===== src/rtl/silly_function.sv =====
// silly_function: three-input Boolean function with a registered result
// path and two saturating statistics counters.
//
// y is a pure table lookup on {a,b,c}; the table is a parameter so the same
// block can stand in for any three-input function. The registered path and
// counters capture y whenever in_valid is high at a rising edge.
//
// Handshake: in_valid is a one-sided strobe with no ready. A sample is
// accepted at every rising edge where reset is high and in_valid is high.
// out_valid pulses for exactly one cycle after each accepted sample, and
// y_q carries that sample's y. There is no backpressure, so one sample per
// clock is sustained.
module silly_function #(
    parameter logic [7:0] TRUTH_TABLE = 8'h31,  // bit i is y for {a,b,c} == i
    parameter int         CNT_W       = 32      // counter width, 2..32
) (
    input  logic             clk,
    input  logic             reset,       // asynchronous, active low
    input  logic             a,
    input  logic             b,
    input  logic             c,
    input  logic             in_valid,
    input  logic             clear,
    output logic             y,
    output logic             y_q,
    output logic             out_valid,
    output logic [CNT_W-1:0] eval_count,
    output logic [CNT_W-1:0] ones_count
);

    localparam logic [CNT_W-1:0] CNT_MAX = '1;
    localparam logic [CNT_W-1:0] CNT_ONE = {{(CNT_W-1){1'b0}}, 1'b1};

    logic [2:0] sel;

    assign sel = {a, b, c};

    // Combinational result: a straight table lookup, independent of clock,
    // reset and the sample strobe.
    assign y = TRUTH_TABLE[sel];

    // Registered copy of y plus its one-cycle valid pulse.
    always_ff @(posedge clk or negedge reset) begin
        if (!reset) begin
            y_q       <= 1'b0;
            out_valid <= 1'b0;
        end else begin
            out_valid <= in_valid;
            if (in_valid) begin
                y_q <= y;
            end
        end
    end

    // Saturating statistics counters; clear beats a coincident sample.
    always_ff @(posedge clk or negedge reset) begin
        if (!reset) begin
            eval_count <= '0;
            ones_count <= '0;
        end else if (clear) begin
            eval_count <= '0;
            ones_count <= '0;
        end else if (in_valid) begin
            if (eval_count != CNT_MAX) begin
                eval_count <= eval_count + CNT_ONE;
            end
            if (y && (ones_count != CNT_MAX)) begin
                ones_count <= ones_count + CNT_ONE;
            end
        end
    end

endmodule


===== config.mk =====
export PLATFORM = ihp-sg13g2
export DESIGN_NAME = silly_function
export DESIGN_NICKNAME = d
export VERILOG_FILES = /design/src/rtl/silly_function.sv
export SDC_FILE = /design/constraint.sdc
export NUM_CORES = 1
export LEC_CHECK = 0
export BUFFER_PORTS_ARGS = -buffer_cell sg13g2_buf_2
export CAP_MARGIN = 20
export CORE_MARGIN = 20
export CORE_UTILIZATION = 57
export CTS_BUF_LIST = sg13g2_buf_16
export CTS_CLUSTER_SIZE = 6
export DETAILED_ROUTE_END_ITERATION = 10
export PLACE_DENSITY = 0.83
export SYNTH_ARGS = -nofsm -noshare
export SYNTH_HDL_FRONTEND = slang
export SYNTH_SLANG_ARGS = --single-unit

===== constraint.sdc =====
create_clock -name clk -period 1.8 [get_ports clk]
set_clock_uncertainty 0.05 [all_clocks]
set_input_delay 0.18 -clock clk [delete_from_list [all_inputs] [get_ports clk]]
set_output_delay 0.18 -clock clk [all_outputs]
set_load 0.005 [all_outputs]

# Word-level counts from Yosys, hierarchy flattened
# Memories as Yosys holds them, arrays and structs flattened.
# Cells that the tools add are included.
[totals]
romBits = 8
latch_bits = 0
reg_bits = 66
in_bits = 7
word_cells = 23
memories = 1
ram_bits = 0
out_inout_bits = 67
[memory_table]
columns = ["name", "words", "word_bits", "read_ports", "rd_ports_with_merged_regs", "write_ports", "line_no", "rtl"]
rows = [
  ["(name not given)", 8, 1, 1, 0, 0, "40", "assign y = TRUTH_TABLE[sel];"],
]
[op_classes]
mul = 0
shift = 0
bitwise = 0
n_mux = 7
order_cmp = 1
add_sub_neg = 2
reduce_logical = 6
div = 0
eq_ne = 2
[op_table]
columns = ["op", "n"]
rows = [
  ["2-to-1 mux 32 bit", 6],
  ["adder 32 x 1 -> 32 bit (second input constant)", 2],
  ["inequality test 32 bit (second input constant)", 2],
  ["nonzero test 2 bit", 3],
  ["< comparator 3 x 4 -> 1 bit (second input constant)", 1],
  ["AND reduction 2 bit", 2],
  ["logical AND 1 bit", 1],
  ["2-to-1 mux 1 bit", 1],
]

# Logic depth before layout (Yosys ltp)
# Gate-level depths: netlist of the first run.
[logic_depth]
depth_word = 6
mapped_depth = 9
mapped_depth_nobuf = 5

# Worst setup path before layout of the first run
# No wires, ideal clock.
[synth_path]
kind = "register to register"
startpoint = "reg ones_count[7]"
endpoint = "reg ones_count[29]"
arrival_ns = 1.110
setup_slack_ns = 0.502
setup_ns = 0.138
n_path_buf = 2
period_less_slack_ns = 1.298
required_time_ns = 1.612
path_stages_with_launch = 8
cell_sequence = "dfrbpq_1 -> and4_1 -> buf_2 -> and3_1 -> and4_1 -> buf_8 -> nand4_1 -> a221oi_1"
[synth_between]
elab_chain_len = 4
elab_cells_between_ends = 8
classes_between = "add/sub (1); eq/ne (1); mux (3); reduce/logical (3)"
[synth_lines]
columns = ["item", "line_no", "rtl"]
rows = [
  ["start: declaration", "28", "output logic [CNT_W-1:0] ones_count"],
  ["start signal: assignment", "68", "ones_count <= ones_count + CNT_ONE;"],
  ["adder 32 x 1 -> 32 bit or inequality test 32 bit (tied branches)", "68, 67", ""],
  ["2-to-1 mux 32 bit or logical AND 1 bit (tied branches)", "67", "if (y && (ones_count != CNT_MAX)) begin"],
  ["2-to-1 mux 32 bit or nonzero test 2 bit (tied branches)", "n/a", ""],
  ["2-to-1 mux 32 bit or AND reduction 2 bit (tied branches)", "n/a", ""],
]
# Parallel ways exist; a longest one is shown, timed or not. The select of a mux whose other input is x is not followed.
# A chain may end at the register's enable or synchronous reset.

# Worst setup path in the final report of the first run
[layout_path]
startpoint = "reg eval_count[9]"
endpoint = "reg eval_count[21]"
[layout_between]
elab_chain_len = 4
elab_cells_between_ends = 7
classes_between = "add/sub (1); eq/ne (1); mux (3); reduce/logical (2)"
[layout_lines]
columns = ["item", "line_no", "rtl"]
rows = [
  ["start: declaration", "27", "output logic [CNT_W-1:0] eval_count,"],
  ["start signal: assignment", "65", "eval_count <= eval_count + CNT_ONE;"],
  ["adder 32 x 1 -> 32 bit", "65", ""],
  ["2-to-1 mux 32 bit", "64", "if (eval_count != CNT_MAX) begin"],
  ["2-to-1 mux 32 bit", "63", "end else if (in_valid) begin"],
  ["2-to-1 mux 32 bit", "60", "end else if (clear) begin"],
]
# Parallel ways exist; a longest one is shown, timed or not. The select of a mux whose other input is x is not followed.

==> reports/summary.txt, run 1 <==
filler cell count - 511
Sink Count - 66
reg2reg start - eval_count[9]
Post-route DRC - 0
routed wire length - 13800 microns
I/O Buffers - 73
initial antenna violation count - 0
Min-Delay Endpoint - out_valid
syn nets - 423
Final GP Congestion - 0.507
# rows - 28
Critical Setup Path Class - reg -> reg
Seq/Total Area, Yosys - 0.473
Hold Path Stages - 1
Final min period - 1.63 ns
yosys warns - 1
post-route ant nets - 0
Die W - 149 microns
worst ir drop on vdd - 8.80 mV
mapped cell area - 0.00683 sq mm
fmax - 614 MHz
fin area - 0.00837 sq mm
global-route wire length before repair - 22000 microns
final non-filler cell total - 535
HP Class - in -> reg
Tapcells - 0
Max FO, Critical Path - 7
Top FF cell, synth - dfrbpq_1
CP Launch Type - flip-flop
setup TNS - 0 ns
HPWL Detailed - 10700 microns
Syn Inst Count - 416
grt ovf - 0
Static Leak - 0.256 uW
Iter 0 DRT Violations - 274
root buf cell - buf_16
RSZ-0062 raised after global routing - no
num ports - 74
Post-CTS Setup Bufs - 0
Clock transition at path regs - 0.02 ns
max-slew violation count - 0
post-CTS resize count - 0
worst hold slack - 0.0646 ns
CTS max path bufs - 2
final-stage net count - 530
P per Cell Area - 477 mW/mm^2
core area - 0.0115 sq mm
CTS tree - done
FF-to-FF setup slack - 0.17 ns
GRT Resource Usage Total - 0.0876
Initial Utilization - 0.593
R2R Path End - eval_count[21]
max-fanout violation count - 1
period utilization - 0.904
Final Core Density - 0.726
final setup fails - 0
vias - 3474
Worst EP arrival - 1.67 ns
failing checks - fanout limit
Final Hold Viols - 0
drt pass-1 iters - 4
Synth-to-Final Area Change - 22.5%
Hold Buf Count CTS - 0
H-tree Lvls - 4
Worst-Skew Late Latency - 0.21 ns
Mean Syn Cell Area - 16.4 sq um
Data required, critical path - 1.85 ns
antenna fix cells - 0
WL/cell - 25.8 microns
FF-to-FF path depth - 6
largest net degree at the start of global routing - 17
fraction of layout cells with a size suffix above 1 - 0.206
status - complete, but fails checks
CP endpoint kind - flip-flop
die area - 0.0223 sq mm
CTS buffer count - 17
Post-DP Area - 0.00752 sq mm
chip height - 149 microns
Hold Crit Start - in_valid
maxcap violations - 0
synthesis-stage register bit count - 66
placed insts - 504
Worst Tran Pin Value - 0.375 ns
library cells used by synthesis - 34
max_slew headroom - 0.851
vias in the first global route - 3401
DR vias/cell - 6.49
## cell usage in the layout (no fill, tap or decap), types with 2 or more instances in the layout
| master | instances |
|---|---|
| nor3_2 | 6 |
| nand3_1 | 22 |
| buf_2 | 74 |
| nor2b_1 | 18 |
| a221oi_1 | 6 |
| nand2_2 | 4 |
| mux2_1 | 16 |
| nor3_1 | 18 |
| and2_1 | 9 |
| inv_1 | 33 |
| and4_1 | 9 |
| nor2_1 | 29 |
| nand2b_1 | 2 |
| nand4_1 | 20 |
| or2_1 | 3 |
| or3_1 | 25 |
| xnor2_1 | 2 |
| o21ai_1 | 34 |
| dfrbpq_1 | 66 |
| nor4_1 | 5 |
| buf_1 | 39 |
| a21oi_1 | 36 |
| nand2_1 | 20 |
| and3_1 | 8 |
| buf_16 | 17 |
| or4_1 | 3 |
| nor4_2 | 4 |
## Yosys cell counts, types with 3 or more instances
cell type	n	area share
buf_8	3	0.010
buf_2	6	0.0080
nor4_2	4	0.013
nand2_2	4	0.0064
a21oi_1	36	0.048
and4_1	9	0.019
nor4_1	5	0.0080
nand2_1	20	0.021
nor2_1	29	0.031
a221oi_1	6	0.013
and2_1	9	0.012
inv_1	19	0.015
nand4_1	20	0.032
dfrbpq_1	66	0.47
mux2_1	16	0.042
nor3_2	6	0.014
buf_1	13	0.014
nor2b_1	18	0.024
buf_4	4	0.0085
nand3_1	22	0.029
o21ai_1	34	0.045
or4_1	3	0.0064
nor3_1	18	0.024
or3_1	25	0.046
and3_1	8	0.015
or2_1	3	0.0040
## through the flow
stage	total power [uW]	worst slack, ns
final	3990	0.172
after global placement	2090	0.275
after CTS	4010	0.205
after global routing	4080	0.0722
after floorplan	2040	0.502
after detailed placement	2100	0.222
## report_power, final
part | switching, uW | internal [uW]
registers | 5.42 | 2000
logic | 54.7 | 24.4
clock network | 528 | 1380
## worst max-delay path by stage
stage / depth (start not counted) / to / slack, ns / start
floorplan: 7 / ones_count[29] / 0.50 / ones_count[7]
finish: 6 / eval_count[21] / 0.17 / eval_count[9]
CTS: 7 / eval_count[28] / 0.20 / eval_count[9]
global route: 7 / eval_count[28] / 0.07 / eval_count[8]
detailed placement: 7 / eval_count[28] / 0.22 / eval_count[8]
global placement: 7 / eval_count[17] / 0.28 / eval_count[8]
## metal layers
metal	wire length (microns)	vias to the layer above	GRT usage
Metal1	-	1786	-
Metal2	7630	1586	0.240
Metal3	5700	102	0.124
Metal4	462	0	0.000839
Metal5	0	-	0
## critical path: stages (launching register included)
cell	delay, ns
dfrbpq_1	0.22
nand4_1	0.20
buf_1	0.18
nor4_2	0.21
nand2_1	0.20
nor4_1	0.23
mux2_1	0.21
## flip-flops by register name, summed over array words and instances, names as in the netlist
| register | cells |
|---|---|
| out_valid | 1 |
| eval_count | 32 |
| ones_count | 32 |
| y_q | 1 |
## cell type report
cell class	instances	area, sq um	share of cell area
clock inverters	14	76.2	0.00910
multi-input cells	304	3210	0.384
repair buffers	114	969	0.116
flip-flops and latches	66	3230	0.386
clock buffers	17	771	0.0921
inverters	20	111	0.0132
## kinds of logic (layout without fill, tap and decap cells)
| kind of cell | count (synthesis) | after routing | share of synthesized area |
|---|---|---|---|
| mux | 16 | 16 | 0.0425 |
| buf+inv | 46 | 165 | 0.0568 |
| xor+xnor | 2 | 2 | 0.00425 |
| simple gates | 208 | 208 | 0.314 |
| compound gates | 78 | 78 | 0.110 |
| flops | 66 | 66 | 0.473 |
Note: power is estimated with default switching activity, not from simulation.
==> run 2, diff against run 1 <==
--- a/config.mk
+++ b/config.mk
@@ -7,12 +7,14 @@
 export LEC_CHECK = 0
 export BUFFER_PORTS_ARGS = -buffer_cell sg13g2_buf_2
 export CAP_MARGIN = 20
+export CELL_PAD_IN_SITES_DETAIL_PLACEMENT = 0
+export CELL_PAD_IN_SITES_GLOBAL_PLACEMENT = 1
 export CORE_MARGIN = 20
-export CORE_UTILIZATION = 57
+export CORE_UTILIZATION = 45
 export CTS_BUF_LIST = sg13g2_buf_16
 export CTS_CLUSTER_SIZE = 6
 export DETAILED_ROUTE_END_ITERATION = 10
-export PLACE_DENSITY = 0.83
+export PLACE_DENSITY_LB_ADDON = 0.1
 export SYNTH_ARGS = -nofsm -noshare
 export SYNTH_HDL_FRONTEND = slang
 export SYNTH_SLANG_ARGS = --single-unit
==> constraint.sdc (replaced) <==
create_clock -name clk -period 1.8 [get_ports clk]
set_clock_uncertainty 0.05 [all_clocks]
set_input_delay 0.09 -clock clk [delete_from_list [all_inputs] [get_ports clk]]
set_output_delay 0.09 -clock clk [all_outputs]
set_load 0.005 [all_outputs]
==> reports/summary.txt, run 2 (synthesized netlist as in run 1, its figures left out) <==
Worst-Skew Late Latency - 0.21 ns (about the same)
Max FO, Critical Path - 6 (-1)
Final GP Congestion - 0.514 (+1.5%)
Sink Count - 66 (unchanged)
root buf cell - buf_16
DR vias/cell - 6.24 (-3.8%)
Iter 0 DRT Violations - 173 (-37%)
core area - 0.0144 sq mm (+25%)
largest net degree at the start of global routing - 17 (unchanged)
final-stage net count - 531 (+0.19%)
fraction of layout cells with a size suffix above 1 - 0.205 (-0.000384)
Tapcells - 0 (unchanged)
drt pass-1 iters - 4 (unchanged)
failing checks - fanout limit
RSZ-0062 raised after global routing - no
Post-CTS Setup Bufs - 0 (unchanged)
Worst Tran Pin Value - 0.375 ns (+0.000399 ns)
max_slew headroom - 0.850 (about the same)
CP Launch Type - input port
Data required, critical path - 1.84 ns (about the same)
period utilization - 0.882 (-0.0229)
num ports - 74 (unchanged)
grt ovf - 0 (unchanged)
Final Core Density - 0.583 (-0.143)
HP Class - in -> async
setup TNS - 0 ns (unchanged)
I/O Buffers - 73 (unchanged)
global-route wire length before repair - 21900 microns (-0.36%)
P per Cell Area - 478 mW/mm^2 (+0.37%)
HPWL Detailed - 10700 microns (+0.17%)
post-CTS resize count - 0 (unchanged)
fmax - 630 MHz (+2.6%)
Worst EP arrival - 1.62 ns (-0.05 ns)
max-slew violation count - 0 (unchanged)
CP endpoint kind - flip-flop
Clock transition at path regs - 0.02 ns (about the same)
commonest non-fill, non-tap cell in the layout - buf_2
CTS max path bufs - 2 (unchanged)
Initial Utilization - 0.475 (-0.118)
final setup fails - 0 (unchanged)
Die W - 163 microns (+9.2%)
initial antenna violation count - 0 (unchanged)
CTS buffer count - 17 (unchanged)
CTS tree - done
fin area - 0.00840 sq mm (+0.30%)
GRT Resource Usage Total - 0.0725 (-0.0151)
maxcap violations - 0 (unchanged)
post-route ant nets - 0 (unchanged)
top flop regs - eval_count: 32 flops, ones_count: 32 flops
# rows - 31 (+11%)
die area - 0.0266 sq mm (+19%)
Post-DP Area - 0.00753 sq mm (+0.12%)
chip height - 163 microns (+9.2%)
most frequent cells in the layout - buf_2 (74), dfrbpq_1 (66), buf_1 (39)
H-tree Lvls - 4 (unchanged)
Synth-to-Final Area Change - 22.9%
Post-route DRC - 0 (unchanged)
Final Hold Viols - 0 (unchanged)
vias - 3347 (-3.7%)
max-fanout violation count - 1 (unchanged)
routed wire length - 14100 microns (+2.0%)
Critical Setup Path Class - in -> reg
vias in the first global route - 3442 (+1.2%)
worst ir drop on vdd - 15.1 mV (+71%)
Static Leak - 0.425 uW (+66%)
WL/cell - 26.2 microns (+1.8%)
antenna fix cells - 0 (unchanged)
Final min period - 1.59 ns (-0.0411 ns)
status - complete, but fails checks
[run 2: cell count changes in the layout (fill, tap and decap cells not counted)]
cell	delta
buf_4	-1
dlygate4sd3_1	+1
buf_8	+1
[run 2: area by class of cell]
type,instances,area [sq um]
fill,772,6000
clock buffer,17,771
clock inverter,14,76.2
inverter,20,111
timing repair buffer,115,994
sequential,66,3230
multi-input combinational,304,3210
[run 2: per-layer routing]
layer	up-vias	track usage	wire length (microns)
Metal2	1520	0.178	7280
Metal3	37	0.119	6610
Metal1	1790	-	-
Metal5	-	0	0
Metal4	0	0	173
[run 2: metrics by stage]
step | hold slack (ns) | instances | setup slack (ns) | power, uW
2_1_floorplan | 0.0722 | 416 | 0.502 | 2040
3_3_place_gp | 0.198 | 504 | 0.245 | 2100
3_5_place_dp | 0.198 | 504 | 0.257 | 2100
4_1_cts | 0.0687 | 536 | 0.228 | 4040
5_1_grt | 0.0716 | 536 | 0.0813 | 4120
6_report | 0.0748 | 536 | 0.213 | 4020
[run 2: power by group]
| group | switching (uW) | internal, uW |
|---|---|---|
| sequential | 5.15 | 2000 |
| clock | 552 | 1380 |
| combinational | 54.7 | 25.8 |
| total | 612 | 3400 |
[run 2: critical path: stages]
cell and delay, ns:
dlygate4sd3_1 0.34, buf_2 0.12, inv_2 0.05, nor3_2 0.17
buf_1 0.19, nand4_1 0.34, nor3_2 0.14, mux2_1 0.19
[run 2: repair_timing]
action,in CTS,in global routing
hold buffers,1,0
endpoints found under the hold margin,1,0
setup endpoints to repair,0,0
[run 2: worst paths after layout]
kind | start | end | slack (ns) | cells after the start
worst max-delay path | in_valid | ones_count[16] | 0.21 | 8
worst min-delay path | reset | ones_count[13] | 0.07 | 1
worst max register to register | eval_count[8] | eval_count[28] | 0.23 | 7
worst min register to register | ones_count[1] | ones_count[1] | 0.26 | 2
max in group asynchronous | reset | ones_count[27] | 1.06 | 3
min in group clk | b | ones_count[1] | 0.12 | 4
